Note: the PDK is modified. The flow below ran on ASAP7 with modified .lib files, in which the cells' delays, pin capacitances and power were randomly rescaled. The results are therefore not those of the original ASAP7. The other PDK files (.lef, .gds, wire RC) are unchanged.

`src/rtl/full_add_pkg.sv`:
```
// rtl/full_add_pkg.sv - shared widths and a reference sum helper for the registered full adder
package full_add_pkg;

    localparam int FULL_ADD_DEFAULT_WIDTH = 1;
    localparam int FULL_ADD_MAX_WIDTH     = 64;

    // Returns {cout, sum} for operands masked to 'width' bits; nothing above bit 'width' is kept.
    function automatic logic [FULL_ADD_MAX_WIDTH:0] full_add_ref(
        input logic [FULL_ADD_MAX_WIDTH-1:0] a,
        input logic [FULL_ADD_MAX_WIDTH-1:0] b,
        input logic                          cin,
        input int                            width
    );
        logic [FULL_ADD_MAX_WIDTH:0] mask;
        logic [FULL_ADD_MAX_WIDTH:0] total;
        mask  = ({{FULL_ADD_MAX_WIDTH{1'b0}}, 1'b1} << width) - 1'b1;
        total = ({1'b0, a} & mask) + ({1'b0, b} & mask)
              + {{FULL_ADD_MAX_WIDTH{1'b0}}, cin};
        return total & ((mask << 1) | 1'b1);
    endfunction

endpackage

```
`src/rtl/full_add_if.sv`:
```
// rtl/full_add_if.sv - operand/result bundle for full_add; ovf exists only with FULL_ADD_OVF_EN
interface full_add_if
    import full_add_pkg::*;
#(
    parameter int WIDTH = FULL_ADD_DEFAULT_WIDTH
) ();

    logic             in_valid;
    logic [WIDTH-1:0] a;
    logic [WIDTH-1:0] b;
    logic             cin;
    logic             out_valid;
    logic [WIDTH-1:0] sum;
    logic             cout;
`ifdef FULL_ADD_OVF_EN
    logic             ovf;
`endif

    modport master (
        output in_valid, a, b, cin,
`ifdef FULL_ADD_OVF_EN
        input  ovf,
`endif
        input  out_valid, sum, cout
    );

    modport slave (
        input  in_valid, a, b, cin,
`ifdef FULL_ADD_OVF_EN
        output ovf,
`endif
        output out_valid, sum, cout
    );

endinterface

```
`src/rtl/full_add_fa_cell.sv`:
```
// rtl/full_add_fa_cell.sv - combinational 1-bit full adder cell
module fa_cell (
    input  logic a,
    input  logic b,
    input  logic cin,
    output logic s,
    output logic co
);

    logic p;

    assign p  = a ^ b;
    assign s  = p ^ cin;
    assign co = (a & b) | (cin & p);

endmodule

```
`src/rtl/full_add.sv`:
```
// rtl/full_add.sv - registered ripple-carry adder built from fa_cell; FULL_ADD_OVF_EN adds a registered signed-overflow flag
module full_add
    import full_add_pkg::*;
#(
    parameter int WIDTH = FULL_ADD_DEFAULT_WIDTH
) (
    input  logic       clk,
    input  logic       rst,
    full_add_if.slave  bus
);

    if (WIDTH < 1 || WIDTH > FULL_ADD_MAX_WIDTH) begin : g_width_check
        $error("full_add: WIDTH out of range");
    end

    logic [WIDTH:0]   carry;
    logic [WIDTH-1:0] sum_comb;
    logic             out_valid_q;
    logic [WIDTH-1:0] sum_q;
    logic             cout_q;

    assign carry[0] = bus.cin;

    for (genvar i = 0; i < WIDTH; i++) begin : g_cell
        fa_cell u_cell (
            .a   (bus.a[i]),
            .b   (bus.b[i]),
            .cin (carry[i]),
            .s   (sum_comb[i]),
            .co  (carry[i+1])
        );
    end

    // Result registers only load on a valid input so they hold across idle cycles.
    always_ff @(posedge clk) begin
        if (rst) begin
            out_valid_q <= 1'b0;
            sum_q       <= '0;
            cout_q      <= 1'b0;
        end else begin
            out_valid_q <= bus.in_valid;
            if (bus.in_valid) begin
                sum_q  <= sum_comb;
                cout_q <= carry[WIDTH];
            end
        end
    end

    assign bus.out_valid = out_valid_q;
    assign bus.sum       = sum_q;
    assign bus.cout      = cout_q;

`ifdef FULL_ADD_OVF_EN
    logic ovf_q;

    // Carry into and out of the sign bit differ exactly on two's-complement overflow.
    always_ff @(posedge clk) begin
        if (rst) begin
            ovf_q <= 1'b0;
        end else if (bus.in_valid) begin
            ovf_q <= carry[WIDTH] ^ carry[WIDTH-1];
        end
    end

    assign bus.ovf = ovf_q;
`endif

endmodule

```
`src/flat_wrapper.sv`:
```
// flat-port wrapper written by rule: the top's interface ports become plain ports
module full_add_flat import full_add_pkg::*;
#(
    parameter int WIDTH = FULL_ADD_DEFAULT_WIDTH
)
  (clk, rst, bus_in_valid, bus_a, bus_b, bus_cin, bus_out_valid, bus_sum, bus_cout);
  full_add_if #(.WIDTH(WIDTH)) bus_i ();
  input  logic clk;
  input  logic rst;
  input wire logic [$bits(bus_i.in_valid)-1:0] bus_in_valid;
  input wire logic [$bits(bus_i.a)-1:0] bus_a;
  input wire logic [$bits(bus_i.b)-1:0] bus_b;
  input wire logic [$bits(bus_i.cin)-1:0] bus_cin;
  output wire logic [$bits(bus_i.out_valid)-1:0] bus_out_valid;
  output wire logic [$bits(bus_i.sum)-1:0] bus_sum;
  output wire logic [$bits(bus_i.cout)-1:0] bus_cout;
  assign bus_i.in_valid = bus_in_valid;
  assign bus_i.a = bus_a;
  assign bus_i.b = bus_b;
  assign bus_i.cin = bus_cin;
  assign bus_out_valid = bus_i.out_valid;
  assign bus_sum = bus_i.sum;
  assign bus_cout = bus_i.cout;
  full_add #(.WIDTH(WIDTH)) u_core (.clk(clk), .rst(rst), .bus(bus_i));
endmodule
```
`config.mk`:
```
export PLATFORM = asap7
export DESIGN_NAME = full_add_flat
export DESIGN_NICKNAME = d
export VERILOG_FILES = /design/src/rtl/full_add_pkg.sv /design/src/rtl/full_add_if.sv /design/src/rtl/full_add_fa_cell.sv /design/src/rtl/full_add.sv /design/src/flat_wrapper.sv
export SDC_FILE = /design/constraint.sdc
export NUM_CORES = 1
export LEC_CHECK = 0
export BUFFER_PORTS_ARGS = -buffer_cell BUFx2_ASAP7_75t_R
export CORE_AREA = 2 2 6.1 6.3
export CORNER = TC
export CTS_BUF_LIST = BUFx4_ASAP7_75t_R
export CTS_CLUSTER_SIZE = 40
export DETAILED_ROUTE_END_ITERATION = 6
export DIE_AREA = 0 0 8.1 8.3
export GPL_TIMING_DRIVEN = 0
export PLACE_DENSITY = 0.4
export SLEW_MARGIN = 40
export SYNTH_ARGS = -nofsm -noshare
export SYNTH_HDL_FRONTEND = slang
export SYNTH_SLANG_ARGS = --single-unit
export TC_NLDM_LIB_FILES = /design/modified/asap7sc7p5t_AO_RVT_TT_nldm_211120.lib /design/modified/asap7sc7p5t_INVBUF_RVT_TT_nldm_220122.lib /design/modified/asap7sc7p5t_OA_RVT_TT_nldm_211120.lib /design/modified/asap7sc7p5t_SIMPLE_RVT_TT_nldm_211120.lib /design/modified/asap7sc7p5t_SEQ_RVT_TT_nldm_220123.lib
```
`constraint.sdc`:
```
# times in ps, capacitances in fF
create_clock -name clk -period 345 [get_ports clk]
set_input_delay 69 -clock clk [delete_from_list [all_inputs] [get_ports clk]]
set_output_delay 69 -clock clk [all_outputs]
set_load 1 [all_outputs]
```
`asap7_excerpts/config.mk`:
```
# Excerpt of asap7/config.mk
# A value set with ?= is a default, which the design's own settings replace.
export DONT_USE_CELLS          = *x1p*_ASAP7* *xp*_ASAP7*
export DONT_USE_CELLS          += SDF* ICG*
export PLACE_DENSITY ?= 0.60
export MIN_ROUTING_LAYER       ?= M2
export MIN_CLK_ROUTING_LAYER   ?= M4
export MAX_ROUTING_LAYER       ?= M7
```
`asap7_excerpts/tech.lef`:
```
# Excerpt of asap7/lef/asap7_tech_1x_201209.lef
LAYER M2
  TYPE ROUTING ;
  DIRECTION HORIZONTAL ;
  WIDTH 0.018 ;
  PITCH 0.045 0.036 ;
END M2
LAYER M3
  TYPE ROUTING ;
  DIRECTION VERTICAL ;
  PITCH 0.036 ;
  WIDTH 0.018 ;
END M3
LAYER M4
  TYPE ROUTING ;
  DIRECTION HORIZONTAL ;
  PITCH 0.048 ;
  WIDTH 0.024 ;
END M4
LAYER M5
  TYPE ROUTING ;
  DIRECTION VERTICAL ;
  PITCH 0.048 ;
  WIDTH 0.024 ;
END M5
LAYER M6
  TYPE ROUTING ;
  DIRECTION HORIZONTAL ;
  PITCH 0.064 ;
  WIDTH 0.032 ;
END M6
LAYER M7
  TYPE ROUTING ;
  DIRECTION VERTICAL ;
  PITCH 0.064 ;
  WIDTH 0.032 ;
  TYPE ROUTING ;
  DIRECTION VERTICAL ;
END M7
# Excerpt of asap7/lef/asap7sc7p5t_28_R_1x_220121a.lef
SITE asap7sc7p5t
  CLASS CORE ;
  SIZE 0.054 BY 0.270 ;
END asap7sc7p5t
```
`asap7_excerpts/setRC.tcl`:
```
# Excerpt of asap7/setRC.tcl
# Resistance in kohm and capacitance in fF, per um of wire. Final timing uses extracted values instead.
set_layer_rc -layer M2 -resistance 4.62311E-02 -capacitance 1.84542E-01
set_layer_rc -layer M3 -resistance 3.63251E-02 -capacitance 1.53955E-01
set_layer_rc -layer M4 -resistance 2.03083E-02 -capacitance 1.89434E-01
set_layer_rc -layer M5 -resistance 1.93005E-02 -capacitance 1.71593E-01
set_layer_rc -layer M6 -resistance 1.18619E-02 -capacitance 1.76146E-01
set_layer_rc -layer M7 -resistance 1.25311E-02 -capacitance 1.47030E-01
set_wire_rc -signal -resistance 3.23151E-02 -capacitance 1.73323E-01
set_wire_rc -clock -resistance 5.13971E-02 -capacitance 1.44549E-01
```
`asap7_excerpts/modified/cells.lib`:
```
/* modified .lib (not the original values) */
/* An excerpt, not the whole library; the values are the modified ones that the flow read. It holds,
   for a selection of cell families, the type with the most instances after synthesis of run 1. It
   also covers part of the worst setup path after layout of run 1. Some of that path's arcs have
   their delay table, with only the index points near the path's slews and loads. The other tables
   are samples, cut to their first index points. All files have the units and conditions of the
   first. Everything else is left out. */
/* /design/modified/asap7sc7p5t_INVBUF_RVT_TT_nldm_220122.lib (modified) */
library (asap7sc7p5t_INVBUF_RVT_TT_nldm_211120) {
  delay_model : table_lookup;
  capacitive_load_unit (1,ff);
  leakage_power_unit : "1pW";
  time_unit : "1ps";
  voltage_unit : "1V";
  nom_voltage : 0.7;
  lu_table_template (delay_template_7x7_x1) {
    variable_1 : input_net_transition;
    variable_2 : total_output_net_capacitance;
  }
  cell (BUFx2_ASAP7_75t_R) {
    area : 0.0729;
    pin (Y) {
      direction : output;
      function : "A";
      max_capacitance : 92.16;
      timing () {
        related_pin : "A";
        timing_sense : positive_unate;
        timing_type : combinational;
        cell_rise (delay_template_7x7_x1) {
          index_1 ("5, 10, 20, 40");
          index_2 ("1.44, 2.88");
          values ( \
            "20.0527, 23.9788", \
            "22.1577, 26.0013", \
            "25.983, 29.8525", \
            "32.326, 36.3168" \
          );
        }
      }
    }
    pin (A) {
      direction : input;
      capacitance : 0.646478;
      rise_capacitance : 0.646478;
      fall_capacitance : 0.646418;
    }
  }
  cell (INVx3_ASAP7_75t_R) {
    area : 0.0729;
    leakage_power () {
      value : 104.364;
    }
    pin (Y) {
      direction : output;
      function : "!A";
      max_capacitance : 92.16;
      timing () {
        related_pin : "A";
        timing_sense : negative_unate;
        timing_type : combinational;
        cell_rise (delay_template_7x7_x1) {
          index_1 ("20, 40, 80");
          index_2 ("1.44, 2.88");
          values ( \
            "11.9881, 15.5142", \
            "15.9545, 21.0115", \
            "21.4198, 28.4091" \
          );
        }
      }
    }
    pin (A) {
      direction : input;
      capacitance : 1.69619;
      rise_capacitance : 1.69511;
      fall_capacitance : 1.69619;
    }
  }
}
/* /design/modified/asap7sc7p5t_OA_RVT_TT_nldm_211120.lib (modified) */
library (asap7sc7p5t_OA_RVT_TT_nldm_211120) {
  lu_table_template (delay_template_7x7_x1) {
    variable_1 : input_net_transition;
    variable_2 : total_output_net_capacitance;
  }
  power_lut_template (power_template_7x7_x1) {
    variable_1 : input_transition_time;
    variable_2 : total_output_net_capacitance;
  }
  cell (OA211x2_ASAP7_75t_R) {
    area : 0.11664;
    leakage_power () {
      value : 115.666;
    }
    pin (Y) {
      direction : output;
      function : "(A1 * B * C) + (A2 * B * C)";
      max_capacitance : 92.16;
      timing () {
        related_pin : "A1";
        timing_sense : positive_unate;
        timing_type : combinational;
        cell_rise (delay_template_7x7_x1) {
          index_1 ("5, 10, 20");
          index_2 ("1.44, 2.88, 5.76");
          values ( \
            "23.1838, 26.8734, 33.0335", \
            "24.4255, 28.1197, 34.2726", \
            "27.1531, 30.834, 36.9686" \
          );
        }
      }
      internal_power () {
        related_pin : "C";
        when : "(!A1 * A2 * B)";
        rise_power (power_template_7x7_x1) {
          index_1 ("5, 10, 20");
          index_2 ("1.44, 2.88");
          values ( \
            "0.173328, 0.179022", \
            "0.171513, 0.177335", \
            "0.17022, 0.175595" \
          );
        }
      }
    }
    pin (A1) {
      direction : input;
      capacitance : 0.551544;
      rise_capacitance : 0.545929;
      fall_capacitance : 0.551544;
    }
    pin (A2) {
      direction : input;
      capacitance : 0.584106;
      rise_capacitance : 0.583816;
      fall_capacitance : 0.584106;
    }
    pin (B) {
      direction : input;
      capacitance : 0.445008;
      rise_capacitance : 0.445008;
      fall_capacitance : 0.43793;
    }
    pin (C) {
      direction : input;
      capacitance : 0.457033;
      rise_capacitance : 0.457033;
      fall_capacitance : 0.447317;
    }
  }
}
/* /design/modified/asap7sc7p5t_SIMPLE_RVT_TT_nldm_211120.lib (modified) */
library (asap7sc7p5t_SIMPLE_RVT_TT_nldm_211120) {
  lu_table_template (delay_template_7x7_x1) {
    variable_1 : input_net_transition;
    variable_2 : total_output_net_capacitance;
  }
  power_lut_template (power_template_7x7_x1) {
    variable_1 : input_transition_time;
    variable_2 : total_output_net_capacitance;
  }
  cell (AND2x2_ASAP7_75t_R) {
    area : 0.08748;
    leakage_power () {
      value : 103.352;
    }
    pin (Y) {
      direction : output;
      function : "(A * B)";
      max_capacitance : 92.16;
      timing () {
        related_pin : "A";
        timing_sense : positive_unate;
        timing_type : combinational;
        cell_rise (delay_template_7x7_x1) {
          index_1 ("5, 10, 20");
          index_2 ("1.44, 2.88");
          values ( \
            "17.4632, 20.6834", \
            "18.5518, 21.7623", \
            "20.6265, 23.8314" \
          );
        }
      }
    }
    pin (A) {
      direction : input;
      capacitance : 0.439827;
      rise_capacitance : 0.439827;
      fall_capacitance : 0.427794;
    }
    pin (B) {
      direction : input;
      capacitance : 0.478953;
      rise_capacitance : 0.478683;
      fall_capacitance : 0.478953;
    }
  }
  cell (FAx1_ASAP7_75t_R) {
    area : 0.20412;
    leakage_power () {
      value : 161.264;
    }
    pin (CON) {
      direction : output;
      function : "(!A * !B) + (!A * !CI) + (!B * !CI)";
      max_capacitance : 46.08;
      timing () {
        related_pin : "A";
        timing_sense : negative_unate;
        timing_type : combinational;
        cell_rise (delay_template_7x7_x1) {
          index_1 ("5, 10");
          index_2 ("0.72, 1.44, 2.88");
          values ( \
            "18.8464, 24.3749, 35.3715", \
            "20.4163, 25.9976, 36.9807" \
          );
        }
      }
      internal_power () {
        related_pin : "CI";
        when : "(!A * B)";
        rise_power (power_template_7x7_x1) {
          index_1 ("5, 10, 20");
          index_2 ("0.72, 1.44");
          values ( \
            "0.212766, 0.213592", \
            "0.211261, 0.211988", \
            "0.206668, 0.208874" \
          );
        }
      }
    }
    pin (SN) {
      direction : output;
      function : "(A * B * !CI) + (A * !B * CI) + (!A * B * CI) + (!A * !B * !CI)";
      max_capacitance : 46.08;
    }
    pin (A) {
      direction : input;
      capacitance : 2.21062;
      rise_capacitance : 2.20618;
      fall_capacitance : 2.21062;
    }
    pin (B) {
      direction : input;
      capacitance : 2.41602;
      rise_capacitance : 2.41499;
      fall_capacitance : 2.41602;
    }
    pin (CI) {
      direction : input;
      capacitance : 1.8083;
      rise_capacitance : 1.80568;
      fall_capacitance : 1.8083;
    }
  }
  cell (NAND2x1_ASAP7_75t_R) {
    area : 0.08748;
    leakage_power () {
      value : 61.1278;
    }
    pin (Y) {
      direction : output;
      function : "(!A) + (!B)";
      max_capacitance : 46.08;
      timing () {
        related_pin : "A";
        timing_sense : negative_unate;
        timing_type : combinational;
        cell_rise (delay_template_7x7_x1) {
          index_1 ("5, 10");
          index_2 ("0.72, 1.44");
          values ( \
            "8.09414, 10.4062", \
            "9.43215, 11.8201" \
          );
        }
      }
    }
    pin (A) {
      direction : input;
      capacitance : 0.950576;
      rise_capacitance : 0.950576;
      fall_capacitance : 0.915812;
    }
    pin (B) {
      direction : input;
      capacitance : 0.950718;
      rise_capacitance : 0.949289;
      fall_capacitance : 0.950718;
    }
  }
}
/* /design/modified/asap7sc7p5t_SEQ_RVT_TT_nldm_220123.lib (modified) */
library (asap7sc7p5t_SEQ_RVT_TT_nldm_220123) {
  lu_table_template (delay_template_7x7) {
    variable_1 : input_net_transition;
    variable_2 : total_output_net_capacitance;
  }
  power_lut_template (passive_power_template_7x1) {
    variable_1 : input_transition_time;
  }
  cell (DFFHQNx1_ASAP7_75t_R) {
    area : 0.2916;
    leakage_power () {
      value : 291.766;
    }
    pin (QN) {
      direction : output;
      function : "IQN";
      max_capacitance : 46.08;
      timing () {
        related_pin : "CLK";
        timing_sense : non_unate;
        timing_type : rising_edge;
        cell_fall (delay_template_7x7) {
          index_1 ("5, 10, 20");
          index_2 ("1.44, 2.88");
          values ( \
            "48.0976, 55.9977", \
            "49.7482, 57.6489", \
            "52.8574, 60.7566" \
          );
        }
      }
    }
    pin (CLK) {
      direction : input;
      capacitance : 0.498473;
      rise_capacitance : 0.49819;
      fall_capacitance : 0.498473;
      internal_power () {
        when : "(!D * !QN)";
        fall_power (passive_power_template_7x1) {
          index_1 ("5, 10");
          values ( \
            "0.682866, 0.678782" \
          );
        }
      }
    }
    pin (D) {
      direction : input;
      capacitance : 0.586763;
      rise_capacitance : 0.586763;
      fall_capacitance : 0.583491;
    }
    ff (IQN,IQNN) {
      clocked_on : "CLK";
      next_state : "!D";
    }
  }
}
```
(results with the modified .lib)
Use of the excerpt's cells after synthesis of run 1
Instances and area: DFFHQNx1 (number 3, total area 0.875 sq um); OA211x2 (number 2, total area 0.233 sq um); NAND2x1 (number 2, total area 0.175 sq um); INVx3 (number 2, total area 0.146 sq um); FAx1 (number 1, total area 0.204 sq um); AND2x2 (number 1, total area 0.087 sq um); other types (1) (number 2, total area 0.087 sq um); all cells (number 13, total area 1.808 sq um).

Cell delays on the worst setup path of the routed design of run 1
Loads are pin plus wire capacitance. Wire resistance can move a delay away from a plain table lookup.

Kind: flip-flop to output port. Clock arrival at the launching flip-flop: 52.6 ps.

Arc by arc: DFFHQNx1 (pins CLK to QN, edges rise to fall, wire delay to the input 0.0 ps, input transition 11.7 ps, output load 2.11 fF, arc delay 53.8 ps); INVx3 (pins A to Y, edges fall to rise, wire delay to the input 0.3 ps, input transition 29.0 ps, output load 1.48 fF, arc delay 13.9 ps); BUFx2 (pins A to Y, edges rise to rise, wire delay to the input 0.1 ps, input transition 15.0 ps, output load 1.32 fF, arc delay 23.7 ps).

Arrival time: 144.5 ps. Required time: 276.0 ps. Slack: 131.5 ps.

(results with the modified .lib)
==> metrics.txt, run 1 <==
outcome=finished, final reports clean; CP startpoint kind=register; crit path DAT=roughly 140 ps; total grt overflow=0; I/O pin total=9; GR Util All Layers=around 1.1%; worst-path fanout max=2; largest net degree at the start of global routing=6; Syn-to-layout area delta=100%; Min Clock Period, post-route=~210 ps; Slew HR=between 80% and 90%; placed inst area=3.27 um^2; VDD IR max=between 0.9 and 1 mV; filler cell count=84; HP Class=in -> reg; most common cell after layout, fill and taps aside=BUFx2; CTS root buf=BUFx4; drc violations=0; number of port buffers=8; post-synthesis instance area=1.81 um^2; drt first-iter violations=0; Yosys reg bits=3; synth warn=1; Final Skew=0 ps; Resized cells post-CTS=0; first-pass GRT wire length=approximately 70 um; FF-to-FF End=u_core.bus.cout; max-cap violations=0; Die Y=a little over 8 um; Setup crit end=bus_cout; Pins Over Slew Limit=0; CTS tree=done; M3 WL=between 10 and 15 um; slowest CP cell=DFFHQNx1; syn nets=20; Leak=roughly 2.5 nW; most frequent cells in the layout=BUFx2 (8), INVx1 (3), BUFx4 (3), DFFHQNx1 (3); FMAX=between 4000 and 5000 MHz; M4 routed WL=~14 um; Avg Cell Area, Syn=approximately 0.14 um^2; post-synth top area share=approximately half; core area=between 15 and 20 um^2; WP depth=2; final hold slack=47.4 ps; dpl cells=51; Synth Instances=13; CP required=276 ps; Critical Path Start=u_core.bus.cout; final non-filler cell area=3.62 um^2; drt via density=about 2.7; row cnt=15; Detail Route Antenna Nets=0; cell taking the most area after synthesis=DFFHQNx1; CTS Hold Bufs=0; cts bufs inserted=3; Seq/Total Area, Yosys=around half; setup TNS=0 ps; gpl congestion=about 0.50; Avg WL per Cell=0.927 um; Final Non-Filler Cells=55; CTS sink cnt=3; flop-to-flop setup slack=between 200 and 250 ps; Worst setup EP type=output pin; post-CTS setup buffer count=0; share of cells above drive strength 1=about 64%; Clock Latency Late Sink=roughly 53 ps; via count=roughly 150; Starting Density=~11%; Setup-failing EPs final=0; Hold Path Stages=2; worst-margin pin slew=between 40 and 50 ps; CP delay by family, top=flip-flops; top cells by area, synth=DFFHQNx1 (48%), OA211x2 (13%), FAx1 (11%); Netlist cell types=7; RSZ-0062 raised after global routing=no; Die Width=8.10 um; die area=67.2 um^2; CTS H-tree lvls=1; Final period util=61.9%; Post-Route WL=about 51 um; buffers and inverters on the worst path=2; n_diodes=0; dpl hpwl=44.1 um; Worst path max stage delay=between 50 and 60 ps; Max Buffers Root-to-Sink=2; Pwr Density=between 10000 and 15000 nW/um^2; number of global-route vias before repair=roughly 150; M2 wire length=about 20 um; Reg clk slew, reported paths=roughly 12 ps; DP Worst Slack=approximately 150 ps; Overall Power=0.0378 mW; WS Path Type=reg -> out; final net count=33; CP cell instances=INVx3 -> BUFx2; final hold vios=0; R2R cell count=2; drt pass-1 iters=1; r2r startpoint=u_core.bus.cout; fin worst setup slack=131 ps; Core Util, Final=approximately 22%
where the power goes:
group | switching [mW] | internal, mW | leakage [nW]
combinational | 0.00233 | 0.00248 | 1.20
clock | 0.00602 | 0.0133 | 0.433
sequential | 0.000472 | 0.0132 | 0.867
state kept, by name, summed over array words and instances, names as in the netlist:
signal	flops
u_core.bus.sum	1
u_core.bus.out_valid	1
u_core.bus.cout	1
area by class of cell:
type / count / area [um^2] / share of cell area [%]
clock buffers: 3 / 0.306 / 8.47
inverters: 4 / 0.233 / 6.45
clock inverters: 1 / 0.0437 / 1.21
flip-flops and latches: 3 / 0.875 / 24.2
multi-input cells: 6 / 0.700 / 19.4
repair buffers: 8 / 0.583 / 16.1
well taps: 30 / 0.875 / 24.2
metal layers:
| metal | vias to the layer above | GRT usage [%] | share of wire, % |
|---|---|---|---|
| M5 | 0 | 1.24 | 3.9 |
| M1 | 61 | - | - |
| M6 | 0 | 0 | 0 |
| M3 | 15 | 0.882 | 25 |
| M4 | 3 | 2.04 | 27 |
| M7 | - | 0 | 0 |
| M2 | 72 | 1.65 | 39 |
worst min path at each step:
stage                                      end            from  slack [ps]
after floorplan           u_core.bus.out_valid    bus_in_valid          75
after global placement          u_core.bus.sum  u_core.bus.sum          75
after detailed placement        u_core.bus.sum  u_core.bus.sum          75
after CTS                 u_core.bus.out_valid    bus_in_valid          47
after global routing      u_core.bus.out_valid    bus_in_valid          48
final                     u_core.bus.out_valid    bus_in_valid          47
logic make-up after synthesis:
family                   count (synthesis)  synth area share [%]
adder cells (fa/ha/maj)                  1                  11.3
AO/OA/AOI/OAI                            2                  12.9
AND/OR/NAND/NOR                          3                  14.5
flip-flops                               3                  48.4
buffers and inverters                    4                  12.9
cell usage after synthesis:
master,n
DFFHQNx1,3
INVx1,2
INVx3,2
NAND2x1,2
OA211x2,2
AND2x2,1
FAx1,1
No activity file was read; power rests on OpenSTA's default activity.
==> inputs of run 2 (changes only) <==
Settings changed: ABC_AREA set to 1, PLACE_DENSITY 0.4 to 0.42.
Clock period 345 ps to 175 ps, I/O delays scaled along.
(results with the modified .lib)
==> metrics.txt, run 2 <==
outcome=finished with violations; failing checks=negative setup slack; total grt overflow=0 (unchanged); first-pass GRT wire length=80 um (+14%); Post-synth ARST share=0% (unchanged); Core Util, Final=25.8% (+3.4 points); GR Util All Layers=1.16% (+0.063 points); VDD IR max=2.60 mV (+170%); Max Buffers Root-to-Sink=2 (unchanged); Die Y=8.30 um (unchanged); dpl hpwl=42.5 um (-3.6%); Die Width=8.10 um (unchanged); Worst path max stage delay=50 ps (-4 ps); post-synth top area share=42.0% (-6.4 points); M2 Track Usage GR=1.76% (+0.11 points); slowest CP cell=DFFHQNx1; I/O pin total=9 (unchanged); row cnt=15 (unchanged); M4 routed WL=16 um (+14%); Detail Route Antenna Nets=0 (unchanged); Setup-failing EPs final=1 (+1); Post-Route WL=47 um (-7.8%); number of port buffers=8 (unchanged); Pins Over Slew Limit=0 (unchanged); Worst setup EP type=output pin; via count=167 (+11%); synth warn=1 (unchanged); Seq/Total Area, Yosys=42.0% (-6.4 points); final hold vios=0 (unchanged); Syn-to-layout area delta=100% (about the same); syn nets=23 (+15%); CTS root buf=BUFx4; Clock Latency Late Sink=53 ps (about the same); buffers and inverters on the worst path=2 (unchanged); Avg WL per Cell=0.770 um (-17%); busiest grt layer=M4; RSZ-0062 raised after global routing=yes; max-cap violations=0 (unchanged); CP startpoint kind=register; WS Path Type=reg -> out; drt via density=2.74 (-0.28%); Slew HR=84.3% (-1.6 points); die area=67.2 um^2 (unchanged); flop-to-flop setup slack=63 ps (-181 ps); final hold slack=15.3 ps (-32.1 ps); CP cell instances=INVx1 -> BUFx3; dpl cells=54 (+5.9%); Avg Cell Area, Syn=0.130 um^2 (-6.3%); R2R cell count=3 (+1); final net count=39 (+18%); M4 GRT Util=2.28% (+0.24 points); HP Class=in -> reg; drt first-iter violations=1 (+1); FF-to-FF End=u_core.bus.sum; n_diodes=0 (unchanged); cell taking the most area after synthesis=DFFHQNx1; number of global-route vias before repair=188 (+23%); drc violations=0 (unchanged); top cells by area, synth=DFFHQNx1 (42%), NAND2x1 (13%), AOI21x1 (11%); Final period util=101%; largest net degree at the start of global routing=4 (-2); crit path DAT=142 ps (-3 ps); worst-margin pin slew=50.1 ps (+5.27 ps); M3 usage in global routing=1.11% (+0.23 points); most common cell after layout, fill and taps aside=BUFx2; Synth Instances=16 (+3); Final Non-Filler Cells=61 (+11%); Leak=3.26 nW (+31%); FMAX=between 5000 and 6000 MHz; post-synthesis instance area=2.09 um^2 (+15%); Final Skew=0 ps (unchanged); fin worst setup slack=-1.76 ps (-133 ps); CTS tree=done; M2 wire length=17 um (-15%); cts bufs inserted=3 (unchanged); share of cells above drive strength 1=54.8% (-9.2 points); CTS sink cnt=3 (unchanged); Hold Path Stages=3 (+1); M3 WL=11 um (-15%); top cells by count, synth=DFFHQNx1 (3), INVx1 (3), NAND2x1 (3); CP required=140 ps (-136 ps); drt pass-1 iters=2 (+1); Yosys reg bits=3 (unchanged); Min Clock Period, post-route=about 180 ps; CP delay by family, top=flip-flops; gpl congestion=0.486 (-2.2%); Netlist cell types=9 (+2); Reg clk slew, reported paths=12 ps (about the same); CTS H-tree lvls=1 (unchanged); r2r startpoint=u_core.bus.sum; worst-path fanout max=2 (unchanged); Most used DFF post-synth=DFFHQNx1; core area=16.2 um^2 (unchanged); Hold Crit Start=bus_in_valid; Pwr Density=18600 nW/um^2 (+77%); Overall Power=0.0774 mW (+100%); most frequent cells in the layout=BUFx2 (7), INVx1 (4), BUFx3 (4); WHS Endpoint=u_core.bus.cout; Starting Density=12.9% (+1.7 points); DP Worst Slack=22.3 ps (-128 ps)
[run 2: cell count changes after synthesis, sizes merged]
cell	delta
INV	+1
NOR2	+1
AOI21	+2
OA211	-2
NAND2	+1
[run 2: cells by family after synthesis]
| kind of cell | count (synthesis) | share of synthesized area [%] |
|---|---|---|
| AO/OA/AOI/OAI | 2 | 11.2 |
| buffers and inverters | 5 | 13.3 |
| flip-flops | 3 | 42.0 |
| adder cells (fa/ha/maj) | 1 | 9.79 |
| AND/OR/NAND/NOR | 5 | 23.8 |
[run 2: final cells by class]
class / instances / area, um^2
Fill cell: 85 / 12.0
Multi-Input combinational cell: 8 / 0.933
Sequential cell: 3 / 0.875
Tap cell: 30 / 0.875
Timing Repair Buffer: 11 / 0.860
Clock buffer: 3 / 0.306
Inverter: 5 / 0.277
Clock inverter: 1 / 0.0437
[run 2: how the worst max path moves through the flow]
stage,endpoint,start,slack [ps],cells after the start
finish,bus_sum,u_core.bus.sum,-2,2
global route,bus_sum,u_core.bus.sum,-7,2
CTS,bus_sum,u_core.bus.sum,-2,2
detailed placement,u_core.bus.sum,bus_cin,22,4
global placement,u_core.bus.sum,bus_b,25,4
floorplan,u_core.bus.sum,bus_cin,54,3
[run 2: metrics by stage]
step / TNS [ps] / instance area [um^2]
detailed placement: 0 / 3.54
global route: -10.3 / 4.17
floorplan: 0 / 2.08
CTS: -2.42 / 4.17
global placement: 0 / 3.54
finish: -1.76 / 4.17
[run 2: report_power, final]
part	internal [mW]	switching (mW)	leakage, nW	total (mW)
clock	0.0262	0.0116	0.433	0.0378
combinational	0.00635	0.00659	1.97	0.0129
sequential	0.0261	0.000620	0.864	0.0267
[run 2: worst reg2reg max path, stage delays in order (launching register included)]
cell	delay, ps
DFFHQNx1	50
BUFx3	27
NAND2x1	10
AND2x4	16
[run 2: repair_timing]
| item | in CTS | in global routing |
|---|---|---|
| pin swaps | 0 | 0 |
| endpoints found under the setup margin | 2 | 2 |
| hold buffers | 1 | 0 |
| gates resized for setup | 2 | 0 |
| setup buffers | 2 | 0 |
| hold endpoints to repair | 1 | 0 |
[run 2: routing by layer]
metal / vias to the layer above / share of wire, %
M1: 72 / -
M2: 75 / 36
M3: 14 / 23
M4: 6 / 34
M5: 0 / 4.3
M6: 0 / 0
M7: - / 0
